[src/rtl/freq_gate_counter_if.sv]
// Signal bundle between the frequency-counter measurement core and its environment.
// The slave side is the measurement core; the master side drives sig_in and observes results.
interface freq_gate_counter_if;
    logic        sig_in;
    logic [15:0] bcd_out;
    logic        overflow;
    logic        valid;
    logic        gate_active;

    modport master (output sig_in, input bcd_out, overflow, valid, gate_active);
    modport slave  (input sig_in, output bcd_out, overflow, valid, gate_active);
endinterface

[src/rtl/freq_gate_counter.sv]
// Gated frequency measurement core: synchronises sig_in, counts its rising edges in four
// BCD decades over back-to-back windows of GATE_CYCLES clocks, and latches the result.
module freq_gate_counter #(
    parameter int GATE_CYCLES = 100000000,
    parameter int SYNC_STAGES = 2
) (
    input  logic              clk,
    input  logic              rst,
    freq_gate_counter_if.slave bus
);
    localparam int TW = (GATE_CYCLES > 2) ? $clog2(GATE_CYCLES) : 1;
    localparam logic [TW-1:0] TERMINAL = TW'(GATE_CYCLES - 1);

    logic [SYNC_STAGES-1:0] sync_q;
    logic                   delay_q;
    logic                   edge_det;
    logic [TW-1:0]          timer_q;
    logic                   terminal;
    logic                   gate_q;
    logic [3:0][3:0]        digit_q;
    logic [3:0][3:0]        digit_inc;
    logic [3:0][3:0]        count_next;
    logic                   all_nines;
    logic                   sat_edge;
    logic                   ovf_acc_q;
    logic                   ovf_now;
    logic [15:0]            bcd_q;
    logic                   ovf_q;
    logic                   valid_q;

    always_ff @(posedge clk or posedge rst) begin
        if (rst) begin
            sync_q  <= '0;
            delay_q <= 1'b0;
        end else begin
            sync_q  <= {sync_q[SYNC_STAGES-2:0], bus.sig_in};
            delay_q <= sync_q[SYNC_STAGES-1];
        end
    end

    assign edge_det = sync_q[SYNC_STAGES-1] & ~delay_q;

    always_ff @(posedge clk or posedge rst) begin
        if (rst) begin
            timer_q <= '0;
            gate_q  <= 1'b0;
        end else begin
            gate_q  <= 1'b1;
            timer_q <= terminal ? '0 : timer_q + TW'(1);
        end
    end

    assign terminal = (timer_q == TERMINAL);

    // Ripple the increment through the decades; a digit at 9 wraps and passes the carry on.
    always_comb begin
        logic carry;
        carry     = edge_det;
        all_nines = 1'b1;
        for (int d = 0; d < 4; d++) begin
            digit_inc[d] = digit_q[d];
            all_nines    = all_nines & (digit_q[d] == 4'd9);
            if (carry) begin
                if (digit_q[d] == 4'd9) begin
                    digit_inc[d] = 4'd0;
                end else begin
                    digit_inc[d] = digit_q[d] + 4'd1;
                    carry        = 1'b0;
                end
            end
        end
    end

    // At 9999 an edge must not wrap the count; it only raises the overflow.
    assign sat_edge   = edge_det & all_nines;
    assign count_next = sat_edge ? digit_q : digit_inc;
    assign ovf_now    = ovf_acc_q | sat_edge;

    always_ff @(posedge clk or posedge rst) begin
        if (rst) begin
            digit_q   <= '0;
            ovf_acc_q <= 1'b0;
        end else if (terminal) begin
            digit_q   <= '0;
            ovf_acc_q <= 1'b0;
        end else begin
            digit_q   <= count_next;
            ovf_acc_q <= ovf_now;
        end
    end

    // The closing window's result includes any edge arriving on the terminal cycle itself.
    always_ff @(posedge clk or posedge rst) begin
        if (rst) begin
            bcd_q   <= 16'h0000;
            ovf_q   <= 1'b0;
            valid_q <= 1'b0;
        end else begin
            valid_q <= terminal;
            if (terminal) begin
                bcd_q <= count_next;
                ovf_q <= ovf_now;
            end
        end
    end

    assign bus.bcd_out     = bcd_q;
    assign bus.overflow    = ovf_q;
    assign bus.valid       = valid_q;
    assign bus.gate_active = gate_q;
endmodule

[src/flat_wrapper.sv]
// flat-port wrapper written by rule: the top's interface ports become plain ports
module freq_gate_counter_flat 
#(
    parameter int GATE_CYCLES = 100000000,
    parameter int SYNC_STAGES = 2
)
  (clk, rst, bus_sig_in, bus_bcd_out, bus_overflow, bus_valid, bus_gate_active);
  freq_gate_counter_if bus_i ();
  input  logic clk;
  input  logic rst;
  input wire logic [$bits(bus_i.sig_in)-1:0] bus_sig_in;
  output wire logic [$bits(bus_i.bcd_out)-1:0] bus_bcd_out;
  output wire logic [$bits(bus_i.overflow)-1:0] bus_overflow;
  output wire logic [$bits(bus_i.valid)-1:0] bus_valid;
  output wire logic [$bits(bus_i.gate_active)-1:0] bus_gate_active;
  assign bus_i.sig_in = bus_sig_in;
  assign bus_bcd_out = bus_i.bcd_out;
  assign bus_overflow = bus_i.overflow;
  assign bus_valid = bus_i.valid;
  assign bus_gate_active = bus_i.gate_active;
  freq_gate_counter #(.GATE_CYCLES(GATE_CYCLES), .SYNC_STAGES(SYNC_STAGES)) u_core (.clk(clk), .rst(rst), .bus(bus_i));
endmodule
[config.mk]
export PLATFORM = asap7
export DESIGN_NAME = freq_gate_counter_flat
export DESIGN_NICKNAME = d
export VERILOG_FILES = /design/src/rtl/freq_gate_counter_if.sv /design/src/rtl/freq_gate_counter.sv /design/src/flat_wrapper.sv
export SDC_FILE = /design/constraint.sdc
export NUM_CORES = 1
export LEC_CHECK = 0
export ABC_CLOCK_PERIOD_IN_PS = 360
export BUFFER_PORTS_ARGS = -buffer_cell BUFx2_ASAP7_75t_R
export CAP_MARGIN = 10
export CORE_AREA = 1.2 1.2 9 13
export CORNER = TC
export CTS_BUF_LIST = BUFx4_ASAP7_75t_R BUFx8_ASAP7_75t_R
export CTS_CLUSTER_SIZE = 30
export DETAILED_ROUTE_END_ITERATION = 8
export DIE_AREA = 0 0 10.2 14.2
export HOLD_SLACK_MARGIN = 15.0
export PLACE_DENSITY = 0.75
export RECOVER_POWER = 25
export SLEW_MARGIN = 20
export SYNTH_ARGS = -nofsm -noshare
export SYNTH_HDL_FRONTEND = slang
export SYNTH_SLANG_ARGS = --single-unit
export TNS_END_PERCENT = 50
[constraint.sdc]
# times in ps, capacitances in fF
create_clock -name clk -period 360 [get_ports clk]
set_input_delay 108 -clock clk [delete_from_list [all_inputs] [get_ports clk]]
set_output_delay 108 -clock clk [all_outputs]
set_load 2 [all_outputs]
# Word-level counts from Yosys, hierarchy flattened

Cells that the tools add are included.

Memories: 0
RAM bits: 0
Bits of input ports: 3
ROM bits: 0
Logic and storage cells: 47
Flip-flop bits (word level): 66
Latch bits: 0

Shifts and indexed selects: 0
Add/sub/neg operators: 5
Magnitude comparators: 0
$mul: 0
Reductions and logical operators: 0
Mux-type cells: 18
Div/mod/pow operators: 0
Equal/unequal tests: 5
Bitwise operators: 7

Operator list:

| cell                                          | number |
|---|---|
| two-way mux 16 bit                            | 2 |
| two-way mux 4 bit                             | 8 |
| adder 27 x 1 -> 27 bit, second input constant | 1 |
| == test 27 bit, second input constant         | 1 |
| two-way mux 27 bit                            | 1 |
| adder 4 x 1 -> 4 bit, second input constant   | 4 |
| == test 4 bit, second input constant          | 4 |
| two-way mux 1 bit                             | 7 |
| AND 1 bit                                     | 5 |
| inverter 1 bit                                | 1 |
| OR 1 bit                                      | 1 |

# Depth between registers and ports, before layout

Gate-level depths: netlist of the first run.

Depth after elaboration: 8
Mapped depth: 8

# Least setup slack after synthesis of the first run

No wires, ideal clock.

Path kind: reg2reg
Start point: register u_core.timer_q[0]
End point: register u_core.timer_q[22]
Required time: 340.1 ps
Setup slack: 9.2 ps
Library setup time: 19.9 ps
Data arrival time: 330.9 ps
Buffers on the path: 2
Cell stages (with the launch flop): 9
Cell sequence: DFFASRHQNx1 -> OR4x2 -> OR3x1 -> BUFx6f -> OR3x1 -> BUFx6f -> OR4x1 -> OAI21x1 -> AND3x2

Longest elaborated chain between the ends: 2
Elaborated cells on any way between the ends: 3

RTL lines:

| element                                                         | RTL line                                         | source |
|---|---|---|
| from (decl)                                                     | freq_gate_counter.sv:17                          | `logic [TW-1:0] timer_q;` |
| from (signal assigned)                                          | freq_gate_counter.sv:49                          | `timer_q <= terminal ? '0 : timer_q + TW'(1);` |
| adder 27 x 1 -> 27 bit / == test 27 bit (equally long branches) | freq_gate_counter.sv:49, freq_gate_counter.sv:53 |  |
| two-way mux 27 bit (*)                                          | freq_gate_counter.sv:49                          |  |

Every way passes the cells marked *; elsewhere a longest branch is shown, timed or not.
A chain may end at the register's enable or synchronous reset.

# Final worst setup path of the first run

Start point: register u_core.digit_q[9] (netlist bit)
End point: register u_core.digit_q[15] (netlist bit)

Longest elaborated chain between the ends: 6
Elaborated cells on any way between the ends: 9

RTL lines:

| element                                               | RTL line                                         | source |
|---|---|---|
| from (decl)                                           | freq_gate_counter.sv:20                          | `logic [3:0][3:0] digit_q;` |
| from (signal assigned)                                | freq_gate_counter.sv:87                          | `digit_q <= count_next;` |
| == test 4 bit (*)                                     | freq_gate_counter.sv:62, freq_gate_counter.sv:64 |  |
| two-way mux 1 bit / AND 1 bit (equally long branches) | freq_gate_counter.sv:64, freq_gate_counter.sv:62 |  |
| two-way mux 1 bit / AND 1 bit (equally long branches) | freq_gate_counter.sv:63, freq_gate_counter.sv:62 |  |
| two-way mux 4 bit / AND 1 bit (equally long branches) | freq_gate_counter.sv:63, freq_gate_counter.sv:75 |  |
| two-way mux 16 bit (*)                                | freq_gate_counter.sv:76                          | `assign count_next = sat_edge ? digit_q : digit_inc;` |
| two-way mux 16 bit (*)                                | freq_gate_counter.sv:83                          | `end else if (terminal) begin` |

Marked as above.

==> results of run 1 <==
-- sequential cells by signal, indices dropped and copies added, names as in the netlist --
signal	count
u_core.timer_q	27
u_core.bus.bcd_out	16
u_core.digit_q	16
u_core.sync_q	2
u_core.bus.gate_active	1
u_core.bus.overflow	1
u_core.bus.valid	1
u_core.delay_q	1
u_core.ovf_acc_q	1
-- per-layer routing --
layer,routed length [um],GRT usage
M2,247,0.131
M3,426,0.158
M4,49,0.0218
M5,20,0.0222
M6,0,0
M7,0,0
-- critical path: stages, from the launching register on --
cell and delay, ps:
DFFASRHQNx1 71, INVx1 21, OR4x1 57, OR4x1 67, OR4x1 46, XNOR2x2 31, AND2x2 20
-- synthesized netlist by cell type --
master       number
AOI21x1           1
OR3x1            17
NOR3x1            4
OR2x2             5
OA22x2            2
BUFx2             7
OR5x1             3
AND2x2           30
INVx1            45
TIEHIx1           1
BUFx6f            2
AOI211x1          2
AND3x1           15
OA211x2           3
AND3x2            1
OAI21x1          14
OR4x2             2
AND5x1            1
OR4x1            12
NOR2x1            1
AND4x1            4
DFFASRHQNx1      66
OR2x4             1
XNOR2x2           7
AO21x1           21
XOR2x2           11
OA21x2           12
NAND2x1          11
-- cell type report --
| type | count | area (um2) |
|---|---|---|
| flip-flops and latches | 66 | 25.0 |
| multi-input cells | 180 | 18.8 |
| well taps | 86 | 2.51 |
| fillers | 503 | 34.6 |
| inverters | 45 | 1.97 |
| clock buffers | 14 | 1.57 |
| clock inverters | 2 | 0.131 |
| tie cells | 67 | 2.93 |
| repair buffers | 28 | 2.17 |
-- report_power, final --
group          total, mW  switching [mW]  internal, mW
registers          0.152         0.00779         0.144
logic             0.0539          0.0303        0.0236
clock network      0.152          0.0729        0.0796
total              0.358           0.111         0.247
-- metrics by stage --
| step | cells | setup WS [ps] | hold WS, ps |
|---|---|---|---|
| after floorplan | 367 | 9.19 | 46.6 |
| after global placement | 472 | 39.6 | 46.9 |
| after detailed placement | 472 | 35.0 | 47.3 |
| after CTS | 488 | 29.5 | 45.3 |
| after global routing | 488 | 21.4 | 43.3 |
| final | 488 | 29.2 | 46.4 |
-- worst max path at each step --
stage                 startpoint            endpoint  slack [ps]  cells after the start
6_report       u_core.digit_q[9]  u_core.digit_q[15]          29                      6
5_1_grt        u_core.timer_q[1]  u_core.timer_q[26]          21                      6
4_1_cts        u_core.timer_q[1]  u_core.timer_q[26]          29                      6
3_5_place_dp   u_core.digit_q[9]  u_core.digit_q[15]          35                      6
3_3_place_gp   u_core.timer_q[1]  u_core.timer_q[26]          40                      6
2_1_floorplan  u_core.timer_q[0]  u_core.timer_q[22]           9                      8
-- cells by family (layout without fill, tap and decap cells) --
group                  Yosys count  in the layout  synth area share
AO/OA/AOI/OAI                   55             55             0.124
XOR/XNOR                        18             18            0.0619
buffers and inverters           54             89            0.0594
flip-flops                      66             66             0.537
other                            1             67          0.000938
AND/OR/NAND/NOR                107            107             0.217
==> results by group, run 1 <==
Routing
  – Total wire length: 744 um
  – Wirelength per Cell: 1.52 um
  – DR vias: 2908
  – Via density: 5.96
  – Post-route ant nets: 0
  – Initial DRT Pass Iterations: 4
  – Residual DRC count: 0
  – DR iter-0 viols: 39

Finish
  – Most frequent cells in the layout: 67 x TIEHIx1, 66 x DFFASRHQNx1, 45 x INVx1, 30 x AND2x2, 23 x BUFx2
  – Synthesis-to-finish area growth: 18.2%
  – Fraction of layout cells with a size suffix above 1: 0.294
  – Final core utilization: 0.615
  – Layout net count: 400
  – Ant. Diodes: 0
  – Fin area: 55.1 um2
  – Most common cell after layout, fill and taps aside: TIEHIx1

Clocking
  – H-tree Lvls: 3
  – Post-CTS Hold Buffers: 0
  – Post-CTS Resized: 0
  – Clock latency on the worst-skew pair: 61 ps
  – Post CTS Setup Buffer Count: 0
  – Clk slew on worst S/H paths: 20 ps
  – Clk buf depth: 2
  – Total CTS buffers: 9
  – CTS tree: built
  – Clk sinks: 66
  – CTS root buffer: BUFx4

Pwr
  – P per Cell Area: 6500 nW/um2
  – VDD IR max: 0.00349 V
  – Final total power: 0.358 mW
  – Leakage: 40.4 nW

Placed design
  – Post-detail-place hpwl: 543 um
  – Routability congestion estimate: 0.547
  – Post-DP Area: 53.5 um2
  – PortBufs: 21

Critical path
  – Reg2reg setup slack: 29 ps
  – CP Launch Type: flop
  – RR Endpoint: u_core.digit_q[15]
  – CP Capture Type: flop
  – Reg2reg path depth: 6
  – Critical Path AT: 376 ps
  – Max FO, Critical Path: 7
  – Worst Path Required: 405 ps
  – Reg-to-Reg Start: u_core.digit_q[9]
  – Crit Path Category: reg -> reg

Logic synthesis
  – Cell taking the most area after synthesis: DFFASRHQNx1
  – Sequential-to-total area share from yosys stat: 0.537
  – Syn. warnings: 1
  – Syn Inst Count: 301
  – Synth Area per Inst: 0.155 um2
  – Mapped cell area: 46.6 um2
  – Top post-synthesis cells by area: DFFASRHQNx1 54%, AND2x2 5.6%, INVx1 4.2%
  – Number of synthesized register bits: 66
  – Post-synth cell types: 28
  – Post-synth top area share: 0.537

STA
  – RSZ-0062 raised after global routing: false
  – Finish-stage setup viols: 0
  – Tcrit/Tclk final: 0.919
  – Pins over their slew limit: 0
  – Setup TNS: 0 ps
  – Achievable Freq: 3.02 GHz
  – Worst-Margin Slew: 203 ps
  – Max-Slew Margin vs Limit: 0.365
  – Layout Skew: 4.34 ps
  – Final hold vios: 0
  – Tmin final: 331 ps

Global routing
  – Vias in the first global route: 2883
  – First-pass GRT wire length: 1270 um
  – Grt ovf: 0
  – Pin count of the biggest net entering global routing: 49
  – Total Routing Usage GR: 0.0688

Die
  – FP Rows: 43
  – Die outline height: 14.2 um
  – Die area: 145 um2
  – I/O pin total: 22
  – Die W: 10.2 um
  – Starting density of the core: 0.520
  – Core area: 89.7 um2

Hold path
  – Hold Path Class: reg -> reg
  – Hold Path Depth: 1
  – Hold path start: u_core.sync_q[0]
  – Hold Crit Endpoint: u_core.sync_q[1]

Status
  – Status: completed

Job
  – Max_cap viols: 0
Power figures use the tool's default switching activity.
==> inputs of run 2 (changes only) <==
--- a/config.mk
+++ b/config.mk
@@ -8,14 +8,14 @@
 export ABC_CLOCK_PERIOD_IN_PS = 360
 export BUFFER_PORTS_ARGS = -buffer_cell BUFx2_ASAP7_75t_R
 export CAP_MARGIN = 10
-export CORE_AREA = 1.2 1.2 9 13
+export CORE_AREA = 1.2 1.2 8.8 12.7
 export CORNER = TC
 export CTS_BUF_LIST = BUFx4_ASAP7_75t_R BUFx8_ASAP7_75t_R
 export CTS_CLUSTER_SIZE = 30
 export DETAILED_ROUTE_END_ITERATION = 8
-export DIE_AREA = 0 0 10.2 14.2
+export DIE_AREA = 0 0 10 13.9
 export HOLD_SLACK_MARGIN = 15.0
-export PLACE_DENSITY = 0.75
+export PLACE_DENSITY = 0.78
 export RECOVER_POWER = 25
 export SLEW_MARGIN = 20
 export SYNTH_ARGS = -nofsm -noshare
==> run 2 against run 1 <==
Net effect:
- setup slack worse by 0.36 ps
- global-route usage about the same
- critical endpoint unchanged
- clock power about the same
- critical path type unchanged
==> results by group, run 2 (same netlist as run 1, synthesis figures left out) <==
Die
  – Die W: 10 um (was 10.2 um)
  – Die area: 139 um2 (was 145 um2)
  – Starting density of the core: 0.548 (was 0.520)
  – I/O pin total: 22 (unchanged)
  – FP Rows: 42 (was 43)
  – Die outline height: 13.9 um (was 14.2 um)
  – Core area: 85.1 um2 (was 89.7 um2)

Global routing
  – Grt ovf: 0 (unchanged)
  – Total Routing Usage GR: 0.0689 (was 0.0688)
  – First-pass GRT wire length: 1230 um (was 1270 um)
  – Pin count of the biggest net entering global routing: 51 (was 49)
  – Vias in the first global route: 2786 (was 2883)

STA
  – Final hold vios: 0 (unchanged)
  – Achievable Freq: 3.02 GHz (about the same)
  – Setup TNS: 0 ps (unchanged)
  – Layout Skew: 4.96 ps (was 4.34 ps)
  – Max-Slew Margin vs Limit: 0.336 (was 0.365)
  – Finish-stage setup viols: 0 (unchanged)
  – Worst-Margin Slew: 213 ps (was 203 ps)
  – Tmin final: 331 ps (about the same)
  – Tcrit/Tclk final: 0.920 (was 0.919)
  – Pins over their slew limit: 0 (unchanged)
  – Fin worst setup slack: 28.8 ps (was 29.2 ps)
  – RSZ-0062 raised after global routing: false (unchanged)

Job
  – Max_cap viols: 0 (unchanged)

Clocking
  – Clock latency on the worst-skew pair: 63 ps (was 61 ps)
  – Post-CTS Resized: 0 (unchanged)
  – Clk buf depth: 2 (unchanged)
  – H-tree Lvls: 3 (unchanged)
  – Total CTS buffers: 9 (unchanged)
  – Clk slew on worst S/H paths: 21 ps (was 20 ps)
  – Post-CTS Hold Buffers: 0 (unchanged)
  – CTS root buffer: BUFx4 (unchanged)
  – Clk sinks: 66 (unchanged)
  – Post CTS Setup Buffer Count: 0 (unchanged)
  – CTS tree: built (unchanged)

Finish
  – Non-filler cells, final: 488 (unchanged)
  – Most common cell after layout, fill and taps aside: TIEHIx1 (unchanged)
  – Synthesis-to-finish area growth: 18.3% (was 18.2%)
  – Most frequent cells in the layout: 67 x TIEHIx1, 66 x DFFASRHQNx1, 45 x INVx1, 30 x AND2x2, 23 x BUFx2 (unchanged)
  – Ant. Diodes: 0 (unchanged)
  – Fraction of layout cells with a size suffix above 1: 0.297 (was 0.294)
  – Number of flip-flops in the largest register: 27 (unchanged)
  – Final core utilization: 0.648 (was 0.615)
  – Top reg by flops: u_core.timer_q (unchanged)
  – Layout net count: 402 (was 400)

Critical path
  – Max FO, Critical Path: 7 (unchanged)
  – Crit Path Category: reg -> reg (unchanged)
  – RR Endpoint: u_core.digit_q[15] (unchanged)
  – Reg-to-Reg Start: u_core.digit_q[9] (unchanged)
  – CP Capture Type: flop (unchanged)
  – Reg2reg setup slack: 29 ps (about the same)
  – Critical Path AT: 377 ps (was 376 ps)
  – CP Launch Type: flop (unchanged)
  – Worst Path Required: 405 ps (about the same)
  – Reg2reg path depth: 6 (unchanged)

Placed design
  – Placed cells: 472 (unchanged)
  – Post-detail-place hpwl: 547 um (was 543 um)
  – Pre-CTS setup slack: 34.9 ps (was 35.0 ps)
  – PortBufs: 21 (unchanged)
  – Routability congestion estimate: 0.540 (was 0.547)

Hold path
  – Hold Path Depth: 1 (unchanged)
  – Hold Path Class: reg -> reg (unchanged)
  – Hold Crit Endpoint: u_core.sync_q[1] (unchanged)
  – Hold path start: u_core.sync_q[0] (unchanged)

Pwr
  – Leakage: 40.5 nW (was 40.4 nW)
  – VDD IR max: 0.00296 V (was 0.00349 V)
  – P per Cell Area: 6490 nW/um2 (was 6500 nW/um2)
  – Final total power: 0.358 mW (about the same)

Routing
  – Post-route ant nets: 0 (unchanged)
  – Residual DRC count: 0 (unchanged)
  – DR iter-0 viols: 41 (was 39)
  – Total wire length: 735 um (was 744 um)
  – Initial DRT Pass Iterations: 3 (was 4)
  – Wirelength per Cell: 1.51 um (was 1.52 um)
  – DR vias: 2953 (was 2908)
  – Via density: 6.05 (was 5.96)

Status
  – Status: completed (unchanged)
[run 2: cell count changes in the layout (fill, tap and decap cells not counted)]
cell    previous run  this run
BUFx6f             1         0
BUFx3              4         7
[run 2: worst max-delay path by stage]
stage	to	slack, ps	cells past startpoint	start
floorplan	u_core.timer_q[22]	9	8	u_core.timer_q[0]
global placement	u_core.timer_q[26]	40	6	u_core.timer_q[1]
detailed placement	u_core.bus.bcd_out[15]	35	6	u_core.digit_q[9]
CTS	u_core.digit_q[15]	31	6	u_core.digit_q[9]
global route	u_core.digit_q[15]	22	6	u_core.digit_q[9]
finish	u_core.digit_q[15]	29	6	u_core.digit_q[9]
[run 2: area by class of cell]
| class | count | area, um2 |
|---|---|---|
| Clock buffer | 14 | 1.57 |
| Clock inverter | 2 | 0.131 |
| Fill cell | 468 | 30.0 |
| Inverter | 45 | 1.97 |
| Multi-Input combinational cell | 180 | 18.8 |
| Sequential cell | 66 | 25.0 |
| Tap cell | 84 | 2.45 |
| Tie cell | 67 | 2.93 |
| Timing Repair Buffer | 30 | 2.29 |
[run 2: worst max-delay path, cell delays in order, from the launching register on]
cell and delay [ps]:
DFFASRHQNx1 72, INVx1 21, OR4x1 56, OR4x1 66, OR4x1 47, XNOR2x2 32
AND2x2 20
[run 2: per-stage QoR]
stage / cell area [um2] / hold WS (ps)
6_report: 55.2 / 44.1
3_3_place_gp: 53.6 / 46.7
4_1_cts: 55.3 / 44.3
5_1_grt: 55.2 / 41.6
3_5_place_dp: 53.6 / 47.5
2_1_floorplan: 49.5 / 46.6
[run 2: metal layers]
layer  GRT usage  routed length, um  part of all wire
M2         0.127                246              0.33
M3         0.156                420              0.57
M4        0.0229                 42             0.057
M5        0.0269                 26             0.035
M6             0                  0                 0
M7             0                  0                 0
[run 2: report_power, final]
group / leakage (nW) / switching [mW] / internal (mW) / total (mW)
Sequential: 9.80 / 0.00784 / 0.144 / 0.152
Combinational: 28.7 / 0.0306 / 0.0239 / 0.0545
Clock: 2.04 / 0.0726 / 0.0795 / 0.152
Total: 40.5 / 0.111 / 0.247 / 0.358
